<file path="config.mk">
export PLATFORM = ihp-sg13g2
export DESIGN_NAME = fpwm_spi_master
export DESIGN_NICKNAME = d
export VERILOG_FILES = /design/src/rtl/fpwm_pkg.sv /design/src/rtl/fpwm_spi_tick.sv /design/src/rtl/fpwm_spi_master.sv
export SDC_FILE = /design/constraint.sdc
export NUM_CORES = 1
export LEC_CHECK = 0
export ABC_AREA = 1
export BUFFER_PORTS_ARGS = -buffer_cell sg13g2_buf_2
export CELL_PAD_IN_SITES_DETAIL_PLACEMENT = 2
export CELL_PAD_IN_SITES_GLOBAL_PLACEMENT = 2
export CORE_MARGIN = 17
export CORE_UTILIZATION = 33
export DETAILED_ROUTE_END_ITERATION = 16
export PLACE_DENSITY_LB_ADDON = 0.1
export SLEW_MARGIN = 25
export SYNTH_ARGS = -nofsm -noshare
export SYNTH_HDL_FRONTEND = slang
export SYNTH_HIERARCHICAL = 1
export SYNTH_SLANG_ARGS = --single-unit
</file>
<file path="constraint.sdc">
create_clock -name i_Clk -period 1.1 [get_ports i_Clk]
set_clock_uncertainty 0.05 [all_clocks]
set_input_delay 0.055 -clock i_Clk [delete_from_list [all_inputs] [get_ports i_Clk]]
set_output_delay 0.055 -clock i_Clk [all_outputs]
set_load 0.02 [all_outputs]
</file>
<file path="src/rtl/fpwm_pkg.sv">
// Shared definitions for the fpwm SPI configuration path: transfer state
// encoding and frame word layout.
package fpwm_pkg;

    typedef enum logic [2:0] {
        IDLE,
        SYNC,
        SETUP,
        SHIFT,
        HOLD,
        DONE
    } state_t;

    localparam int FRAME_WORDS = 5;

    // Word slots in transmit order; slot 0 goes out first on the wire.
    localparam int IDX_POS0 = 0;
    localparam int IDX_POS1 = 1;
    localparam int IDX_NEG0 = 2;
    localparam int IDX_NEG1 = 3;
    localparam int IDX_CTRL = 4;

endpackage

</file>
<file path="src/rtl/fpwm_spi_tick.sv">
// Half-period tick generator: pulses once every CLK_DIV cycles while running,
// held at zero while clear is asserted so the first phase is a full D cycles.
module fpwm_spi_tick #(
    parameter int CLK_DIV = 4
) (
    input  logic clk,
    input  logic rst_n,
    input  logic clear,
    output logic tick
);

    localparam int CW = $clog2(CLK_DIV + 1);
    localparam logic [CW-1:0] LAST = CW'(CLK_DIV - 1);

    logic [CW-1:0] cnt;

    assign tick = !clear && (cnt == LAST);

    always_ff @(posedge clk or negedge rst_n) begin
        if (!rst_n) begin
            cnt <= '0;
        end else if (clear || cnt == LAST) begin
            cnt <= '0;
        end else begin
            cnt <= cnt + 1'b1;
        end
    end

endmodule

</file>
<file path="src/rtl/fpwm_spi_master.sv">
// SPI master that sends one five-word PWM configuration frame to the fpwm
// slave, preceded by an SS-high SCK pulse that resets the slave bit counter.
module fpwm_spi_master
    import fpwm_pkg::*;
#(
    parameter int PWM_WIDTH = 8,
    parameter int SPI_WIDTH = 8,
    parameter int CLK_DIV   = 4
) (
    input  logic                 i_Clk,
    input  logic                 i_Resetn,
    input  logic                 i_Start,
    input  logic [PWM_WIDTH-1:0] i_PosCmp0,
    input  logic [PWM_WIDTH-1:0] i_PosCmp1,
    input  logic [PWM_WIDTH-1:0] i_NegCmp0,
    input  logic [PWM_WIDTH-1:0] i_NegCmp1,
    input  logic [PWM_WIDTH-1:0] i_Control,
    output logic                 o_Busy,
    output logic                 o_Done,
    output logic                 o_SCK,
    output logic                 o_MOSI,
    output logic                 o_SS
);

    localparam int N  = FRAME_WORDS * SPI_WIDTH;
    localparam int BW = $clog2(N + 1);
    localparam logic [BW-1:0] LAST_BIT = BW'(N - 1);

    state_t                       state;
    logic   [N-1:0]               shreg;
    logic   [N-1:0]               frame_load;
    logic   [SPI_WIDTH-1:0]       words [FRAME_WORDS];
    logic   [BW-1:0]              bit_cnt;
    logic                         tick;

    function automatic logic [SPI_WIDTH-1:0] zext(input logic [PWM_WIDTH-1:0] w);
        return SPI_WIDTH'(w);
    endfunction

    always_comb begin
        words[IDX_POS0] = zext(i_PosCmp0);
        words[IDX_POS1] = zext(i_PosCmp1);
        words[IDX_NEG0] = zext(i_NegCmp0);
        words[IDX_NEG1] = zext(i_NegCmp1);
        words[IDX_CTRL] = zext(i_Control);
        frame_load = '0;
        for (int i = 0; i < FRAME_WORDS; i++) begin
            frame_load[N-1-i*SPI_WIDTH -: SPI_WIDTH] = words[i];
        end
    end

    fpwm_spi_tick #(
        .CLK_DIV(CLK_DIV)
    ) u_tick (
        .clk  (i_Clk),
        .rst_n(i_Resetn),
        .clear(state == IDLE),
        .tick (tick)
    );

    // Frame data is never reset; it is always reloaded before it is shifted.
    always_ff @(posedge i_Clk) begin
        if (state == IDLE && i_Start) begin
            shreg <= frame_load;
        end else if (state == SHIFT && tick && !o_SCK) begin
            shreg <= {shreg[N-2:0], 1'b0};
        end
    end

    always_ff @(posedge i_Clk or negedge i_Resetn) begin
        if (!i_Resetn) begin
            state   <= IDLE;
            bit_cnt <= '0;
            o_SCK   <= 1'b0;
            o_MOSI  <= 1'b0;
            o_SS    <= 1'b1;
            o_Busy  <= 1'b0;
            o_Done  <= 1'b0;
        end else begin
            o_Done <= 1'b0;
            case (state)
                IDLE: begin
                    if (i_Start) begin
                        bit_cnt <= '0;
                        o_SCK   <= 1'b1;
                        o_Busy  <= 1'b1;
                        state   <= SYNC;
                    end
                end
                SYNC: begin
                    if (tick) begin
                        if (o_SCK) begin
                            o_SCK <= 1'b0;
                        end else begin
                            o_SS   <= 1'b0;
                            o_MOSI <= shreg[N-1];
                            state  <= SETUP;
                        end
                    end
                end
                SETUP: begin
                    if (tick) begin
                        o_SCK <= 1'b1;
                        state <= SHIFT;
                    end
                end
                SHIFT: begin
                    // The first bit is already on MOSI; later bits advance with SCK rising.
                    if (tick) begin
                        if (o_SCK) begin
                            o_SCK   <= 1'b0;
                            bit_cnt <= bit_cnt + 1'b1;
                            if (bit_cnt == LAST_BIT) begin
                                state <= HOLD;
                            end
                        end else begin
                            o_SCK  <= 1'b1;
                            o_MOSI <= shreg[N-2];
                        end
                    end
                end
                HOLD: begin
                    if (tick) begin
                        o_SS   <= 1'b1;
                        o_MOSI <= 1'b0;
                        o_Done <= 1'b1;
                        o_Busy <= 1'b0;
                        state  <= IDLE;
                    end
                end
                default: state <= IDLE;
            endcase
        end
    end

endmodule
</file>
==> run summary, run 1 <==
Run status
- finished, violations left — run status
- max-fanout violations, negative setup slack — failing checks

GRT
- 17 — pin count of the biggest net entering global routing
- 0 — overflow left after global routing
- 0 — antenna violations before repair
- 3,326 — via count of the first global-routing pass
- 20.4 mm — global-route wire length before repair
- 6.87% — overall fraction of global-route tracks in use

Route
- 160 um — routed length on Metal4
- 2,823 — total via count after detailed routing
- 22.7 um — drt wl/cell
- 0 — antenna-violating nets left
- 7.49 mm — Metal2 routed wirelength after detailed routing
- 89 — DRC marker count from the first detailed-route iteration
- 5.02 mm — Metal3 Routed Length
- 12.7 mm — sum of routed wire length over all layers
- 0 — # DRC
- 4 — number of optimization iterations in the first detailed-route pass
- 5.07 — ratio of routed vias to standard cells

Timing
- -0.0652 ns — worst setup margin
- 90.2% — normalized max-slew margin
- -1.72 ns — accumulated negative setup slack
- 0.858 GHz — highest achievable clock rate
- 45 — number of failing setup endpoints in the final timing report
- yes — unrepaired setup endpoints after global routing
- 1.17 ns — clock period minus worst slack
- 0 — Slew Viols, Final
- 1 — max-fanout violation count
- 106% — final clock period utilization by the worst path
- 0.246 ns — actual transition at the worst max-transition pin
- 0 — hold violation total from the final report

Logic synthesis
- 57 — FF+latch count, synth
- 348 — synthesized instance count
- sg13g2_dfrbpq_1 — cell taking the most area after synthesis
- sg13g2_dfrbpq_1, sg13g2_o21ai_1, sg13g2_nand2_1 — dominant cells by area after synthesis
- 15.4 um2 — Syn Area/Cell
- 4 — Syn. warnings
- sg13g2_o21ai_1, sg13g2_nand2_1, sg13g2_dfrbpq_1 — top post-synthesis cells by count
- sg13g2_dfrbpq_1 — Most used DFF post-synth
- 5360 um2 — Post-Synthesis Cell Area
- 52.1% — area share of the leading cell type in the synthesized netlist
- sg13g2_o21ai_1 — most frequent cell after synthesis
- 52.1% — share of the yosys chip area belonging to registers
- 23 — count of cell types in the netlist

Floorplanning
- 15,800 um2 — total core area
- 33 — number of cell rows
- 161 um — die height
- 0 — tap cell count
- 26,100 um2 — Die Area
- 48 — I/O pin count
- 161 um — overall die width
- 33.9% — effective utilization at floorplan

Worst setup path
- register — crit path capture type
- 1.33 ns — Critical Path AT
- 3 — CP Max Fanout
- 1.27 ns — Req. time, crit path
- register — Critical Path Source Type
- reg2reg — Worst Setup Path Type

Layout
- 2800 um2 — storage element area
- 27.5% — proportion of layout cells with a drive suffix above 1
- 8190 um2 — area of all placed cells without fillers
- 595 — nets
- 1,003 — FILL cells
- 0 — antenna fix cells
- 52.8% — Area Growth Syn to Fin
- 2280 um2 — footprint of the multi-input gates

Placed design
- 6420 um2 — DP Area
- 8.70 mm — post-DP HPWL
- 47 — IO buf count
- 0.486 — routability congestion estimate from global placement
- -0.124 ns — post-place setup slack

Min path
- in2reg — Worst Hold Class

Clock tree
- built — clock tree from TritonCTS
- 57 — TritonCTS sink count
- 2 — maximum root-to-sink buffer count
- 17 — number of buffers added by the clock tree synthesis step
- 4 — H-tree depth
- sg13g2_buf_4 — root cell of the clock tree
- 0.33 ns — Clock Latency Late Sink
- 0.03 ns — Clk pin slew, worst setup/hold paths

Job
- 0 — number of violations of the max-capacitance limit

Power and ir drop
- 1220 nW/um2 — total power per unit cell area
- 531 nW — reported leakage power
- 14.5 mV — peak ir drop on the vdd network

-- cell families (layout without fill, tap and decap cells) --
logic type / Yosys count / in the layout / synth area share [%]
buffers and inverters: 38 / 208 / 7.61
other: 1 / 40 / 0.135
flip-flops: 57 / 57 / 52.1
XOR/XNOR: 1 / 1 / 0.271
AND/OR/NAND/NOR: 157 / 157 / 23.9
AO/OA/AOI/OAI: 94 / 94 / 16.0
-- flip-flops by register name, indices dropped and copies added (netlist names) --
name and cells:
shreg 40, bit_cnt 6, state 3, u_tick/cnt 3, o_Busy 1, o_Done 1, o_MOSI 1, o_SCK 1
o_SS 1
-- where the power goes --
part,switching (mW),internal [mW]
Clock,0.647,1.11
Combinational,1.95,2.06
Sequential,0.271,3.92
-- per-stage QoR --
step / power (mW) / hold slack (ns) / cells / util, %
finish: 9.96 / 0.141 / 557 / 51.8
floorplan: 6.16 / 0.102 / 387 / -
global route: 10.6 / 0.147 / 557 / 51.8
detailed placement: 7.14 / 0.180 / 477 / 40.6
global placement: 6.99 / 0.177 / 477 / 40.6
CTS: 9.71 / -0.0684 / 556 / 50.7
-- worst max-delay path: stages (launching register included) --
cell,delay [ns]
sg13g2_dfrbpq_2,0.20
sg13g2_buf_8,0.08
sg13g2_inv_4,0.02
sg13g2_nand3_1,0.11
sg13g2_nor2_2,0.10
sg13g2_buf_2,0.09
sg13g2_nor2_2,0.03
sg13g2_nor2_2,0.10
sg13g2_buf_2,0.12
sg13g2_nand3_1,0.09
sg13g2_nand2_2,0.04
-- timing repair --
action                                  CTS  global route
pin swaps                                24            13
endpoints found under the setup margin   48            51
hold buffers                             40             1
gates resized for setup                  52            24
hold endpoints to repair                 41             1
setup buffers                            18             3
gates cloned                              0             0
-- placed cells by master, fill, tap and decap left out, types with 3 or more instances in the layout --
cell                  instances
sg13g2_a21oi_1                6
sg13g2_buf_1                 35
sg13g2_buf_16                 7
sg13g2_buf_2                 59
sg13g2_buf_4                  6
sg13g2_buf_8                 34
sg13g2_dfrbpq_1              54
sg13g2_dfrbpq_2               3
sg13g2_dlygate4sd3_1         41
sg13g2_inv_1                 20
sg13g2_inv_2                  4
sg13g2_nand2_1               52
sg13g2_nand2_2               25
sg13g2_nand2b_1              38
sg13g2_nand3_1               16
sg13g2_nor2_1                11
sg13g2_nor2_2                 8
sg13g2_nor3_2                 3
sg13g2_o21ai_1               85
sg13g2_tiehi                 40
-- layout make-up --
class	count	area share (%)
Timing Repair Buffer	165	27.8
Sequential cell	57	34.2
Multi-Input combinational cell	252	27.8
Inverter	19	1.48
Clock buffer	17	4.79
Clock inverter	7	0.465
Tie cell	40	3.54
-- layer usage --
| metal | part of all wire [%] | GRT usage, % | vias up |
|---|---|---|---|
| Metal3 | 40 | 10.4 | 18 |
| Metal2 | 59 | 17.8 | 1238 |
| Metal4 | 1.3 | 0.0695 | 0 |
| Metal5 | 0 | 0 | - |
| Metal1 | - | - | 1567 |
-- worst paths after layout --
check / from / to / slack [ns] / cells after the start
hold reg to reg: shreg[16] / shreg[16] / 0.24 / 2
setup reg to reg: state[2] / bit_cnt[5] / -0.07 / 10
max in group asynchronous: i_Resetn / u_tick/cnt[2] / 0.48 / 3
setup / recovery: state[2] / bit_cnt[5] / -0.07 / 10
hold / removal: i_Start / shreg[0] / 0.14 / 8
min in group asynchronous: i_Resetn / bit_cnt[0] / 0.21 / 2
Power figures use the tool's default switching activity.
==> run 2, diff against run 1 <==
--- a/config.mk
+++ b/config.mk
@@ -5,12 +5,11 @@
 export SDC_FILE = /design/constraint.sdc
 export NUM_CORES = 1
 export LEC_CHECK = 0
-export ABC_AREA = 1
 export BUFFER_PORTS_ARGS = -buffer_cell sg13g2_buf_2
 export CELL_PAD_IN_SITES_DETAIL_PLACEMENT = 2
 export CELL_PAD_IN_SITES_GLOBAL_PLACEMENT = 2
 export CORE_MARGIN = 17
-export CORE_UTILIZATION = 33
+export CORE_UTILIZATION = 37
 export DETAILED_ROUTE_END_ITERATION = 16
 export PLACE_DENSITY_LB_ADDON = 0.1
 export SLEW_MARGIN = 25
==> run 2 against run 1 <==
  * The flow still finishes with violations (max-fanout violations, negative setup slack)
  * Register-to-register slack worse by 0.12 ns
  * Critical path type unchanged
  * Clock power is 7% higher
  * Combinational power is 30% lower
==> run summary, run 2 <==
Route
- 84 — DRC marker count from the first detailed-route iteration, -5.6%
- 5.19 — ratio of routed vias to standard cells, +2.3%
- 0 — antenna-violating nets left, unchanged
- 24.8 um — drt wl/cell, +8.9%
- 4 — number of optimization iterations in the first detailed-route pass, unchanged
- 2,401 — total via count after detailed routing, -15%
- 0 — # DRC, unchanged
- 11.5 mm — sum of routed wire length over all layers, -9.4%

Logic synthesis
- sg13g2_mux2_1, sg13g2_dfrbpq_1, sg13g2_o21ai_1 — top post-synthesis cells by count
- sg13g2_dfrbpq_1 — Most used DFF post-synth
- 250 — synthesized instance count, -28%
- 51.5% — area share of the leading cell type in the synthesized netlist, -0.54 points
- 57 — FF+latch count, synth, unchanged
- 51.5% — share of the yosys chip area belonging to registers, -0.54 points
- 4 — Syn. warnings, unchanged
- 5420 um2 — Post-Synthesis Cell Area, +1.0%
- sg13g2_dfrbpq_1 — cell taking the most area after synthesis
- 21.7 um2 — Syn Area/Cell, +41%
- sg13g2_dfrbpq_1, sg13g2_mux2_1, sg13g2_buf_8 — dominant cells by area after synthesis
- sg13g2_mux2_1 — most frequent cell after synthesis
- 31 — count of cell types in the netlist, +35%

Floorplanning
- 31 — number of cell rows, -6.1%
- 24,000 um2 — Die Area, -7.8%
- 14,100 um2 — total core area, -11%
- 0 — tap cell count, unchanged
- 155 um — die height, -4.0%
- 38.4% — effective utilization at floorplan, +4.5 points
- 48 — I/O pin count, unchanged
- 155 um — overall die width, -4.0%

Placed design
- 0.458 — routability congestion estimate from global placement, -5.7%
- 47 — IO buf count, unchanged
- 370 — total placed cells including tap cells, -22%
- 7.65 mm — post-DP HPWL, -12%
- 6460 um2 — DP Area, +0.65%
- -0.182 ns — post-place setup slack, -0.0579 ns

GRT
- 18.2 mm — global-route wire length before repair, -11%
- 17 — pin count of the biggest net entering global routing, unchanged
- 0 — antenna violations before repair, unchanged
- 6.85% — overall fraction of global-route tracks in use, -0.020 points
- 0 — overflow left after global routing, unchanged
- 2,750 — via count of the first global-routing pass, -17%

Timing
- -7.99 ns — accumulated negative setup slack, -6.28 ns
- 90.9% — normalized max-slew margin, +0.71 points
- 0.228 ns — actual transition at the worst max-transition pin, -0.0179 ns
- 0 — hold violation total from the final report, unchanged
- -0.190 ns — worst setup margin, -0.125 ns
- 117% — final clock period utilization by the worst path, +11 points
- yes — unrepaired setup endpoints after global routing
- 53 — number of failing setup endpoints in the final timing report, +18%
- 0.232 ns — minimum hold slack, +0.0910 ns
- 1 — max-fanout violation count, unchanged
- 0.775 GHz — highest achievable clock rate, -9.7%
- 1.29 ns — clock period minus worst slack, +0.125 ns
- 0 — Slew Viols, Final, unchanged

Layout
- 56.3% — final core utilization, +4.5 points
- sg13g2_mux2_1 — commonest non-fill, non-tap cell in the layout
- 493 — nets, -17%
- shreg x40, bit_cnt x6 — Top Registers
- 463 — final cell count without fillers, -17%
- 0 — antenna fix cells, unchanged
- sg13g2_mux2_1, sg13g2_buf_2, sg13g2_dfrbpq_1 — leading cell types in the layout, fill and taps excluded
- 46.7% — Area Growth Syn to Fin
- 7950 um2 — area of all placed cells without fillers, -3.0%
- 25.3% — proportion of layout cells with a drive suffix above 1, -2.2 points
- 810 — FILL cells, -19%
- shreg — register ranked first by flip-flop count
- 40 — max reg flops, unchanged

Worst setup path
- register — crit path capture type
- reg2reg — Worst Setup Path Type
- sg13g2_dfrbpq_2 — critical path's slowest cell
- 1.26 ns — Req. time, crit path, about the same
- shreg[33] — RR Endpoint
- u_tick/cnt[1] — Critical R2R Launch
- -0.19 ns — register-to-register setup slack, -0.12 ns
- 8 — CP Max Fanout, +5
- register — Critical Path Source Type
- nand2_2 -> nor3_2 -> nor2b_2 -> nand3_1 -> a21oi_2 -> buf_8 -> buf_16 -> mux2_1 — series of cell instances along the critical path
- 1.45 ns — Critical Path AT, +0.12 ns
- 0.19 ns — delay of the slowest critical-path stage, about the same
- 8 — count of cells along the worst register-to-register path, -2

Clock tree
- 17 — number of buffers added by the clock tree synthesis step, unchanged
- sg13g2_buf_4 — root cell of the clock tree
- 4 — H-tree depth, unchanged
- 2 — maximum root-to-sink buffer count, unchanged
- built — clock tree from TritonCTS
- 0.34 ns — Clock Latency Late Sink, about the same
- 57 — TritonCTS sink count, unchanged
- 0.03 ns — Clk pin slew, worst setup/hold paths, about the same

Power and ir drop
- 31.6% — power share of the combinational group, -8.6 points
- 13.1 mV — peak ir drop on the vdd network, -9.4%
- 1.98 mW — Sw Pwr, -31%
- 21.0% — Clk network pwr share, +3.3 points
- 8.92 mW — Pwr Total, -10%
- 22.2% — switching fraction of total power, -6.5 points
- 47.4% — sequential group share of total power, +5.3 points
- 448 nW — reported leakage power, -16%
- 1120 nW/um2 — total power per unit cell area, -7.6%
- 6.94 mW — cell internal pwr, -2.2%

Run status
- max-fanout violations, negative setup slack — failing checks
- finished, violations left — run status

Min path
- in2async — Worst Hold Class

Job
- 0 — number of violations of the max-capacitance limit, unchanged

run 2: changes by cell type after synthesis, moves of 4 or more:
cell	before	now
sg13g2_mux2_1	0	80
sg13g2_nand2_1	75	6
sg13g2_o21ai_1	85	17
sg13g2_nand2b_1	38	7
sg13g2_nor2_1	17	8
sg13g2_buf_8	1	9
sg13g2_nand3_1	16	8
sg13g2_and2_1	0	7
sg13g2_inv_1	15	8
sg13g2_buf_1	8	2
sg13g2_inv_2	4	0
run 2: cell type report:
type | instances | area [um2] | area share [%]
Sequential cell | 57 | 2800 | 35.2
Multi-Input combinational cell | 171 | 2390 | 30.1
Timing Repair Buffer | 155 | 1930 | 24.3
Clock buffer | 25 | 450 | 5.66
Tie cell | 40 | 290 | 3.65
Inverter | 8 | 49.0 | 0.617
Clock inverter | 7 | 38.1 | 0.480
run 2: cells by family (layout without fill, tap and decap cells):
family / count (synthesis) / count (layout) / synth area share [%]
AO/OA/AOI/OAI: 32 / 32 / 5.66
XOR/XNOR: 1 / 1 / 0.268
buffers and inverters: 21 / 195 / 5.43
flip-flops: 57 / 57 / 51.5
multiplexers: 80 / 80 / 26.8
other: 1 / 40 / 0.134
AND/OR/NAND/NOR: 58 / 58 / 10.2
run 2: per-layer routing:
layer	vias to the layer above	track usage [%]	part of all wire [%]	routed length [um]
Metal4	0	0	0.80	92
Metal1	1315	-	-	-
Metal2	1062	18.9	61	6980
Metal5	-	0	0	0
Metal3	24	9.60	38	4410
run 2: worst max-delay path, delay by kind of cell (launching register included):
kind,cells,cell delay (ns)
and+or+nand+nor,4,0.42
buffers and inverters,2,0.22
muxes,1,0.16
AOI/OAI and AO/OA,1,0.12
DFF,1,0.19
run 2: how the worst max path moves through the flow:
stage | cells after the start | from | end
finish | 8 | u_tick/cnt[1] | shreg[33]
global route | 8 | u_tick/cnt[1] | shreg[5]
CTS | 8 | u_tick/cnt[1] | shreg[7]
detailed placement | 8 | u_tick/cnt[1] | shreg[5]
global placement | 8 | u_tick/cnt[1] | shreg[37]
floorplan | 7 | state[1] | shreg[10]
run 2: repair_timing:
action	in CTS	in global routing
hold endpoints to repair	43	0
hold buffers	42	0
setup buffers	17	7
pin swaps	7	6
endpoints found under the setup margin	54	55
gates resized for setup	20	12
run 2: power by group through the flow:
stage               clock network [mW]  registers [mW]  logic (mW)
finish                            1.88            4.23        2.82
global route                      2.04            4.32        3.05
CTS                               1.91            4.24        2.71
detailed placement                   0            4.27        2.32
global placement                     0            4.25        2.27
floorplan                            0            4.18        1.70
